File: src/rtl/status_register_unit_pkg.sv
// ---------------------------------------------------------------------------
// status_register_unit_pkg
//
// Shared definitions for the status-flag writer path and its consumers.
//   - op_kind encodings (OP_NONE .. OP_SBC; encoding 7 is reserved and
//     behaves as OP_NONE).
//   - Flag bit positions inside the packed {z,c,n,v} status word, so the
//     condition checker and the writer agree on the packing.
//   - is_capture_op(): decides whether an instruction produces new flags,
//     ignoring the pipeline qualifiers (valid/flush/stall).
// ---------------------------------------------------------------------------
package status_register_unit_pkg;

    localparam logic [2:0] OP_NONE  = 3'd0;
    localparam logic [2:0] OP_ADD   = 3'd1;
    localparam logic [2:0] OP_SUB   = 3'd2;
    localparam logic [2:0] OP_LOGIC = 3'd3;
    localparam logic [2:0] OP_MSRF  = 3'd4;
    localparam logic [2:0] OP_ADC   = 3'd5;
    localparam logic [2:0] OP_SBC   = 3'd6;

    localparam int FLAG_Z = 3;
    localparam int FLAG_C = 2;
    localparam int FLAG_N = 1;
    localparam int FLAG_V = 0;

    // MSRF writes flags regardless of s_bit; every other flag-producing op
    // needs s_bit. NONE and the reserved encoding never write flags.
    function automatic logic is_capture_op(input logic s_bit, input logic [2:0] op);
        logic s_op;
        s_op = (op == OP_ADD) || (op == OP_SUB) || (op == OP_LOGIC) ||
               (op == OP_ADC) || (op == OP_SBC);
        return (s_bit && s_op) || (op == OP_MSRF);
    endfunction

endpackage

File: src/rtl/status_register_unit_flag_calc.sv
// ---------------------------------------------------------------------------
// flag_calc
//
// Purely combinational flag generator for one EXE-stage instruction.
// Ports:
//   op_kind_i        op_kind encoding (see package)
//   operand_a_i      first ALU operand
//   operand_b_i      second ALU operand (post-shifter)
//   logic_result_i   ALU result, used for LOGIC
//   shifter_carry_i  shifter carry-out, used for LOGIC
//   msr_flags_i      direct {z,c,n,v} value for MSRF
//   cin_i            forwarded carry flag (for ADC/SBC)
//   vin_i            forwarded overflow flag (LOGIC keeps it)
//   flags_o          computed {z,c,n,v}
// ---------------------------------------------------------------------------
module flag_calc
    import status_register_unit_pkg::*;
#(
    parameter int DATA_W = 32
) (
    input  logic [2:0]        op_kind_i,
    input  logic [DATA_W-1:0] operand_a_i,
    input  logic [DATA_W-1:0] operand_b_i,
    input  logic [DATA_W-1:0] logic_result_i,
    input  logic              shifter_carry_i,
    input  logic [3:0]        msr_flags_i,
    input  logic              cin_i,
    input  logic              vin_i,
    output logic [3:0]        flags_o
);

    localparam int MSB = DATA_W - 1;

    logic              is_sub;
    logic              carry_in;
    logic [DATA_W-1:0] b_eff;
    logic [DATA_W:0]   sum;
    logic [DATA_W-1:0] res;
    logic              v_add;
    logic              v_sub;

    // One shared adder: subtraction is a + ~b + carry, where the carry is 1
    // for SUB (two's complement) and the forwarded carry for SBC.
    always_comb begin
        is_sub   = (op_kind_i == OP_SUB) || (op_kind_i == OP_SBC);
        b_eff    = is_sub ? ~operand_b_i : operand_b_i;
        carry_in = (op_kind_i == OP_ADD) ? 1'b0 :
                   (op_kind_i == OP_SUB) ? 1'b1 : cin_i;
        sum      = {1'b0, operand_a_i} + {1'b0, b_eff} + {{DATA_W{1'b0}}, carry_in};
        res      = sum[DATA_W-1:0];
        v_add    = (operand_a_i[MSB] == operand_b_i[MSB]) && (res[MSB] != operand_a_i[MSB]);
        v_sub    = (operand_a_i[MSB] != operand_b_i[MSB]) && (res[MSB] != operand_a_i[MSB]);
    end

    always_comb begin
        flags_o = 4'b0000;
        case (op_kind_i)
            OP_ADD, OP_ADC: begin
                flags_o[FLAG_Z] = (res == '0);
                flags_o[FLAG_C] = sum[DATA_W];
                flags_o[FLAG_N] = res[MSB];
                flags_o[FLAG_V] = v_add;
            end
            OP_SUB, OP_SBC: begin
                flags_o[FLAG_Z] = (res == '0);
                flags_o[FLAG_C] = sum[DATA_W];
                flags_o[FLAG_N] = res[MSB];
                flags_o[FLAG_V] = v_sub;
            end
            OP_LOGIC: begin
                flags_o[FLAG_Z] = (logic_result_i == '0);
                flags_o[FLAG_C] = shifter_carry_i;
                flags_o[FLAG_N] = logic_result_i[MSB];
                flags_o[FLAG_V] = vin_i;
            end
            OP_MSRF: begin
                flags_o = msr_flags_i;
            end
            default: begin
                flags_o = 4'b0000;
            end
        endcase
    end

endmodule

File: src/rtl/status_register_unit.sv
// ---------------------------------------------------------------------------
// status_register_unit
//
// Computes {z,c,n,v} for flag-setting instructions leaving EXE, holds them in
// a one-entry pending stage, then commits them to the architectural status
// register. The pending value is forwarded so back-to-back producers and
// consumers see the youngest flags.
// Ports:
//   clk, rst_n        clock, asynchronous active-low reset
//   exe_valid         EXE instruction valid
//   exe_flush         EXE instruction squashed
//   stall             pipeline frozen, no capture
//   s_bit             instruction requests flag update
//   op_kind           operation kind (see package)
//   operand_a/b       ALU operands
//   logic_result      ALU result for LOGIC
//   shifter_carry     shifter carry-out for LOGIC
//   msr_flags         direct flags for MSRF
//   status_out        forwarded status word {z,c,n,v}
//   status_arch       committed status register
//   flags_hazard      pending stage holds uncommitted flags
// ---------------------------------------------------------------------------
module status_register_unit
    import status_register_unit_pkg::*;
#(
    parameter int DATA_W = 32
) (
    input  logic              clk,
    input  logic              rst_n,
    input  logic              exe_valid,
    input  logic              exe_flush,
    input  logic              stall,
    input  logic              s_bit,
    input  logic [2:0]        op_kind,
    input  logic [DATA_W-1:0] operand_a,
    input  logic [DATA_W-1:0] operand_b,
    input  logic [DATA_W-1:0] logic_result,
    input  logic              shifter_carry,
    input  logic [3:0]        msr_flags,
    output logic [3:0]        status_out,
    output logic [3:0]        status_arch,
    output logic              flags_hazard
);

    logic       capture;
    logic [3:0] calc_flags;

    logic       pend_valid_q;
    logic [3:0] pend_flags_q;
    logic [3:0] pend_flags_d;
    logic [3:0] sr_q;
    logic [3:0] sr_d;

    assign capture = exe_valid && !exe_flush && !stall && is_capture_op(s_bit, op_kind);

    // Carry and overflow inputs come from the forwarded word so that an
    // ADC/SBC/LOGIC right behind another producer uses its fresh flags.
    flag_calc #(
        .DATA_W (DATA_W)
    ) u_flag_calc (
        .op_kind_i       (op_kind),
        .operand_a_i     (operand_a),
        .operand_b_i     (operand_b),
        .logic_result_i  (logic_result),
        .shifter_carry_i (shifter_carry),
        .msr_flags_i     (msr_flags),
        .cin_i           (status_out[FLAG_C]),
        .vin_i           (status_out[FLAG_V]),
        .flags_o         (calc_flags)
    );

    // The pending entry is older than anything in EXE, so it commits
    // unconditionally, independent of stall and flush.
    always_comb begin
        pend_flags_d = capture ? calc_flags : pend_flags_q;
        sr_d         = pend_valid_q ? pend_flags_q : sr_q;
    end

    always_ff @(posedge clk or negedge rst_n) begin
        if (!rst_n) begin
            pend_valid_q <= 1'b0;
            pend_flags_q <= 4'b0000;
            sr_q         <= 4'b0000;
        end else begin
            pend_valid_q <= capture;
            pend_flags_q <= pend_flags_d;
            sr_q         <= sr_d;
        end
    end

    assign status_out   = pend_valid_q ? pend_flags_q : sr_q;
    assign status_arch  = sr_q;
    assign flags_hazard = pend_valid_q;

endmodule

File: config.mk
export PLATFORM = asap7
export DESIGN_NAME = status_register_unit
export DESIGN_NICKNAME = d
export VERILOG_FILES = /design/src/rtl/status_register_unit_pkg.sv /design/src/rtl/status_register_unit_flag_calc.sv /design/src/rtl/status_register_unit.sv
export SDC_FILE = /design/constraint.sdc
export NUM_CORES = 1
export LEC_CHECK = 0
export BUFFER_PORTS_ARGS = -buffer_cell BUFx2_ASAP7_75t_R
export CAP_MARGIN = 0
export CORE_MARGIN = 0.5
export CORE_UTILIZATION = 50
export CORNER = BC
export DETAILED_ROUTE_END_ITERATION = 12
export PLACE_DENSITY = 0.77
export SYNTH_ARGS = -nofsm -noshare
export SYNTH_HDL_FRONTEND = slang
export SYNTH_SLANG_ARGS = --single-unit
File: constraint.sdc
# times in ps, capacitances in fF
create_clock -name clk -period 520 [get_ports clk]
set_clock_uncertainty 5 [all_clocks]
set_input_delay 78 -clock clk [delete_from_list [all_inputs] [get_ports clk]]
set_output_delay 78 -clock clk [all_outputs]
set_load 2 [all_outputs]
[After elaboration in Yosys (flattened, before gate mapping)]
Index checks and enable logic that the tools add are counted.
W data, S select, Z words.
Word-level totals
  bits in registers: 9
  word-level logic and storage cells: 38
  bits of input ports: 110
  output and inout bits: 9
Cells by class
  reduce and logical (&&, ||, !) cells: 18
  bitwise logic cells: 1
  add/subtract/negate cells: 2
  eq/ne operators: 9
  multiplexer cells: 5
Operator list (number)
  $logic_not A32 Y1: 2
  $add A32 B32 Y33: 1
  $add A33 B1 Y33: 1
  $mux W32: 1
  $not A32 Y32: 1
  $pmux W4 S4: 1
  $eq A3 B3 Y1 const B: 3
  $eq A3 B2 Y1 const B: 2
  $logic_and A1 B1 Y1: 6
  $logic_or A1 B1 Y1: 6
  $mux W4: 1
  $reduce_or A2 Y1: 2
  $eq A3 B1 Y1 const B: 1
  $logic_not A1 Y1: 2
  $mux W1: 2
  $ne A1 B1 Y1: 2
  $eq A1 B1 Y1: 1

[Depth between registers and ports, before layout]
  depth after elaboration: 8
  depth in mapped cells: 18

[Hierarchy]
A second synthesis with hierarchy kept.
Second synthesis, totals
  cell total of the unflattened synthesis: 621
  area total of the unflattened synthesis: 69.065 um2
By module, submodules not included
  flag_calc: area each 62.840 um2, instances 1, cells an instance 577, seq. area each 0.000 um2
  status_register_unit: area each 6.226 um2, instances 1, cells an instance 44, seq. area each 3.412 um2

[Worst setup path before layout]
No wires, ideal clock.
  kind: input-to-reg
  from: input port op_kind[1]
  to: register pend_flags_q[3]
  buffers on the path: 3
  stages on the path: 18
  required time: 500.1 ps
  slack: 2.1 ps
  arrival time: 498.0 ps
  setup time: 14.9 ps
  path through: BUFx12f -> AND2x6 -> BUFx2 -> BUFx2 -> XNOR2x2 -> FAx1 -> FAx1 -> INVx1 -> OR4x1 -> AO21x1 -> NAND2x1 -> AND4x1 -> NOR2x1 -> OR5x1 -> OR5x1 -> OR5x1 -> OR5x1 -> NAND2x1
Between the ends
  word-level cells in the longest chain between the ends: 8
  elaborated cells between the ends (all ways): 23
  classes of those cells: add/sub (2); eq/ne (6); mux (4); reduce/logical (11)
RTL lines
  start: declaration: line status_register_unit.sv:34  | input logic [2:0] op_kind,
  branches (longest 8 deep; another with $add A32 B32 Y33)
  end signal: assignment: line status_register_unit.sv:86  | pend_flags_q <= pend_flags_d;
  end: declaration: line status_register_unit.sv:49  | logic [3:0] pend_flags_q;
Several ways; the timed one is not identified.
A chain may end at the register's enable or synchronous reset.

[Final worst setup path]
  from: input port op_kind[0]
  to: register pend_flags_q[3]
Same word-level chain as after synthesis.

==> results <==
- The critical path contains buffers and inverters numbering 3 combined.
- In this design, the stage delay of the slowest critical-path cell is around 50 ps.
- Once layout is complete, the cells apart from fillers number roughly 930.
- STA classifies the critical path endpoint as a flop.
- The area added between synthesis and finish is 10.3%.
- The headroom to the max-slew limit is 62.4%.
- At the pin with the least slew margin, the transition time is 120 ps.
- The number of hold buffers added after CTS is 0.
- The most numerous cell in the Yosys netlist is INVx1.
- The final hold violation count is 0.
- Derived from the worst setup path, the maximum achievable clock frequency is 2200 MHz.
- Summing every instance area after synthesis gives approximately 85 um^2.
- The synthesis warning total is 1.
- The final critical-path share of the clock period is 87.3%.
- The highest ir drop seen on vdd is about 0.00096 V.
- The clock period minus worst slack is approximately 450 ps.
- In this run the critical register-to-register path is launched from flags_hazard$_DFF_PN0_.
- The detailed placer's ending HPWL is 1480 um.
- Measured in cells, the most critical reg-to-reg path has a length of 17.
- From left edge to right edge, the die measures 14.0 um.
- Summed over all failing endpoints, the final setup total negative slack is 0 ps.
- The initial core utilization is 50.6%.
- The cell repeated most along the worst path is OR5x1.
- The leftover overflow at the end of global routing is 0.
- The number of sinks handled by clock tree synthesis is 9.
- Walking the worst path, the cells encountered are BUFx2, INVx4, AND2x6, XNOR2x2, FAx1, FAx1, INVx1, OR4x1, AO21x1, NAND2x1, AND4x1, NOR2x1, OR5x1, OR5x1, OR5x1, OR5x1, NAND2x1.
- For this block, the routed nets add up to ~1800 um of wire.
- The worst setup path is launched from an input pin.
- For this run, asynchronously set or reset flops after synthesis account for 100%.
- The number of placed cells counting well taps is 929.
- The total DRC errors in the routed layout is 0.
- The congestion estimate from routability-driven global placement came to around 0.55.
- The antenna diode count is 0.
- The number of gates resized after CTS was 0.
- TritonCTS built the clock tree.
- For this design the top-level I/O count stands at about 120.
- The maximum number of pins on one net before global-route repair is 54.
- The first global-routing pass estimated 3000 um of wire.
- After floorplanning, the core was sized to cover 168 um^2.
- The placement-stage cell area is around 93 um^2.
- The required time at the endpoint of the critical path is 537 ps.
- The critical path is of the input pin to flop type.
- The worst slack on hold paths is 34.6 ps.
- On the critical path the largest part of the delay comes from simple AND/OR/NAND/NOR gates.
- The count of nets left with antenna violations once routing finished came out at 0.
- The power density over the cells is around 4500 mW/mm^2.
- For this run, the detailed router's first-pass iteration total came to 4.
- The number of buffers added on ports is approximately 120.
- The worst hold path begins at pend_flags_q[0]$_DFFE_PN0P_.
- Dividing the detail-routed wire length by the instance count gives 1.98 um.
- The post-detailed-route via-to-cell ratio is between 7 and 8.
- Global routing used roughly 11% of the available tracks across all layers.
- By count the netlist is led by INVx1 (76), XNOR2x2 (75), AO21x1 (65), NAND2x1 (51), OA211x2 (48).
- The leakage power is slightly below 0.06 uW.
- The total design power is 418 uW.
- For this block, the initial DRC count from the detailed router was 185.
- The post-route cell area is 93.8 um^2.
- The mean instance size in the synthesized netlist is 0.114 um^2.
- The synthesized design spends more area on one cell type than any other, namely XNOR2x2.
- The worst path arrival time is between 400 and 500 ps.
- The number of global-route vias before repair is 6794.
- The proportion of synthesized chip area in sequential cells is 4.01%.
- Buffers inserted during clock tree synthesis total 3.
- In this run the post-CTS setup repair buffer count came out at 0.
- The synthesized design contains 9 register bits.
- Along the worst path, the maximum fanout reaches 9.
- The gate count of the mapped netlist is between 700 and 800.
- The total count of max-transition violations in the final report came to 0.
- The row count is between 40 and 50.
- Clock-pin slew was measured on the worst setup and hold paths at 11 ps.
- The setup violation total in the final timing report is 0.
- The die height is 14.0 um.
- The layout net count is 950.
- The synthesized design devotes to its leading area cell type 14.1% of total area.
- By area the synthesized netlist is led by XNOR2x2 (14%), AO21x1 (6.7%), OA211x2 (6.6%), NAND2x1 (5.2%), AO211x2 (4.7%).
- CTS built an H-tree with a depth of 1.
- The root buffer cell is BUFx4.
- Counting distinct cell types in the post-synthesis netlist gives 54.
- The fraction of layout cells with a size suffix above 1 is 49.7%.
- Along the worst hold path, the cell count comes to 1.
- The endpoint of the worst hold path is pend_flags_q[0]$_DFFE_PN0P_.
- The die outline area is 197 um^2.
- In this run the register-to-register setup slack is approximately 75 ps.
- The dominant register cell in the synthesized netlist is DFFASRHQNx1.
- The later-pin clock latency in the skew report is 35 ps.
- Setup repair after global routing left no endpoint under its margin.
- The end of the worst register-to-register path is pend_flags_q[3]$_DFFE_PN0P_.
- The final route contains 7419 vias.
- No sink is reached through more buffers than the 2 on the longest clock path.
- The worst hold path belongs to the class flop to flop.
- The flow ran to the end, and the final reports show no timing, DRC or antenna violations.
- The critical path's slowest cell is FAx1.
- Across the run, the number of max-cap violations was 0.
-- final cells by class --
type,count,area (um^2)
multi-input combinational,610,73.8
tie,9,0.394
sequential,9,3.41
clock buffer,4,0.379
timing repair buffer,127,9.51
fill,947,74.2
tap,96,2.80
inverter,78,3.47
-- worst reg2reg max path, stage delays in order (launching register included) --
cell and delay (ps):
DFFASRHQNx1 47, NAND2x1 14, OA21x2 21, OA21x2 20
NOR2x1 10, FAx1 28, FAx1 50, INVx1 11
OR4x1 26, AO21x1 19, NAND2x1 10, AND4x1 24
NOR2x1 7, OR5x1 32, OR5x1 31, OR5x1 32
OR5x1 35, NAND2x1 9
-- through the flow --
stage	util, %	setup slack (ps)
6_report	55.8	66.0
5_1_grt	55.8	53.6
3_5_place_dp	55.6	31.0
2_1_floorplan	-	2.11
4_1_cts	55.8	67.0
3_3_place_gp	55.6	33.5
-- how the worst max path moves through the flow --
stage | startpoint | slack (ps) | cells past startpoint | endpoint
3_3_place_gp | op_kind[0] | 33 | 17 | pend_flags_q[3]$_DFFE_PN0P_
2_1_floorplan | op_kind[1] | 2 | 18 | pend_flags_q[3]$_DFFE_PN0P_
6_report | op_kind[0] | 66 | 17 | pend_flags_q[3]$_DFFE_PN0P_
5_1_grt | op_kind[0] | 54 | 17 | pend_flags_q[3]$_DFFE_PN0P_
4_1_cts | op_kind[0] | 67 | 17 | pend_flags_q[3]$_DFFE_PN0P_
3_5_place_dp | op_kind[0] | 31 | 17 | pend_flags_q[3]$_DFFE_PN0P_
-- cells by family after synthesis --
| family | count (synthesis) | share of synthesized area (%) |
|---|---|---|
| other cells | 1 | 0.0514 |
| fa+ha+maj | 7 | 1.25 |
| xor+xnor | 93 | 17.6 |
| compound gates | 265 | 40.5 |
| flops | 9 | 4.01 |
| simple gates | 245 | 27.5 |
| buf+inv | 123 | 9.14 |
-- power breakdown --
| group | leakage, uW | internal, uW | switching [uW] |
|---|---|---|---|
| combinational | 0.0580 | 184 | 171 |
| clock | 0.000272 | 16.2 | 9.77 |
| sequential | 0.00106 | 32.7 | 3.76 |
-- sequential cells by signal, summed over array words and instances, names as in the netlist --
| signal | cells |
|---|---|
| flags_hazard | 1 |
| pend_flags_q | 4 |
| status_arch | 4 |
-- cells in the final DEF, fill, tap and decap left out, drive strengths merged, types with 6 or more instances in the layout --
cell	count
NAND2	52
OAI21	10
XNOR2	77
AND4	24
AO22	8
BUF	131
OR5	12
AO31	7
DFFASRHQN	9
AO211	17
AO221	18
AO21	67
OR2	15
AND3	18
AND2	40
OA211	48
OR3	30
OA22	6
AOI21	10
OAI22	11
TIEHI	9
NOR2	20
NAND3	7
XOR2	16
INV	78
OR4	26
OA21	32
OA31	9
AO32	6
-- metal layers --
metal	global-route usage [%]	part of all wire [%]	vias up	routed length (um)
M3	24.8	52	416	955
M7	0	0	-	0
M2	26.0	38	4025	694
M1	-	-	2918	-
M6	0	0	0	0
M5	1.14	1.7	0	32
M4	1.26	8.9	60	165
Power figures use the tool's default switching activity.
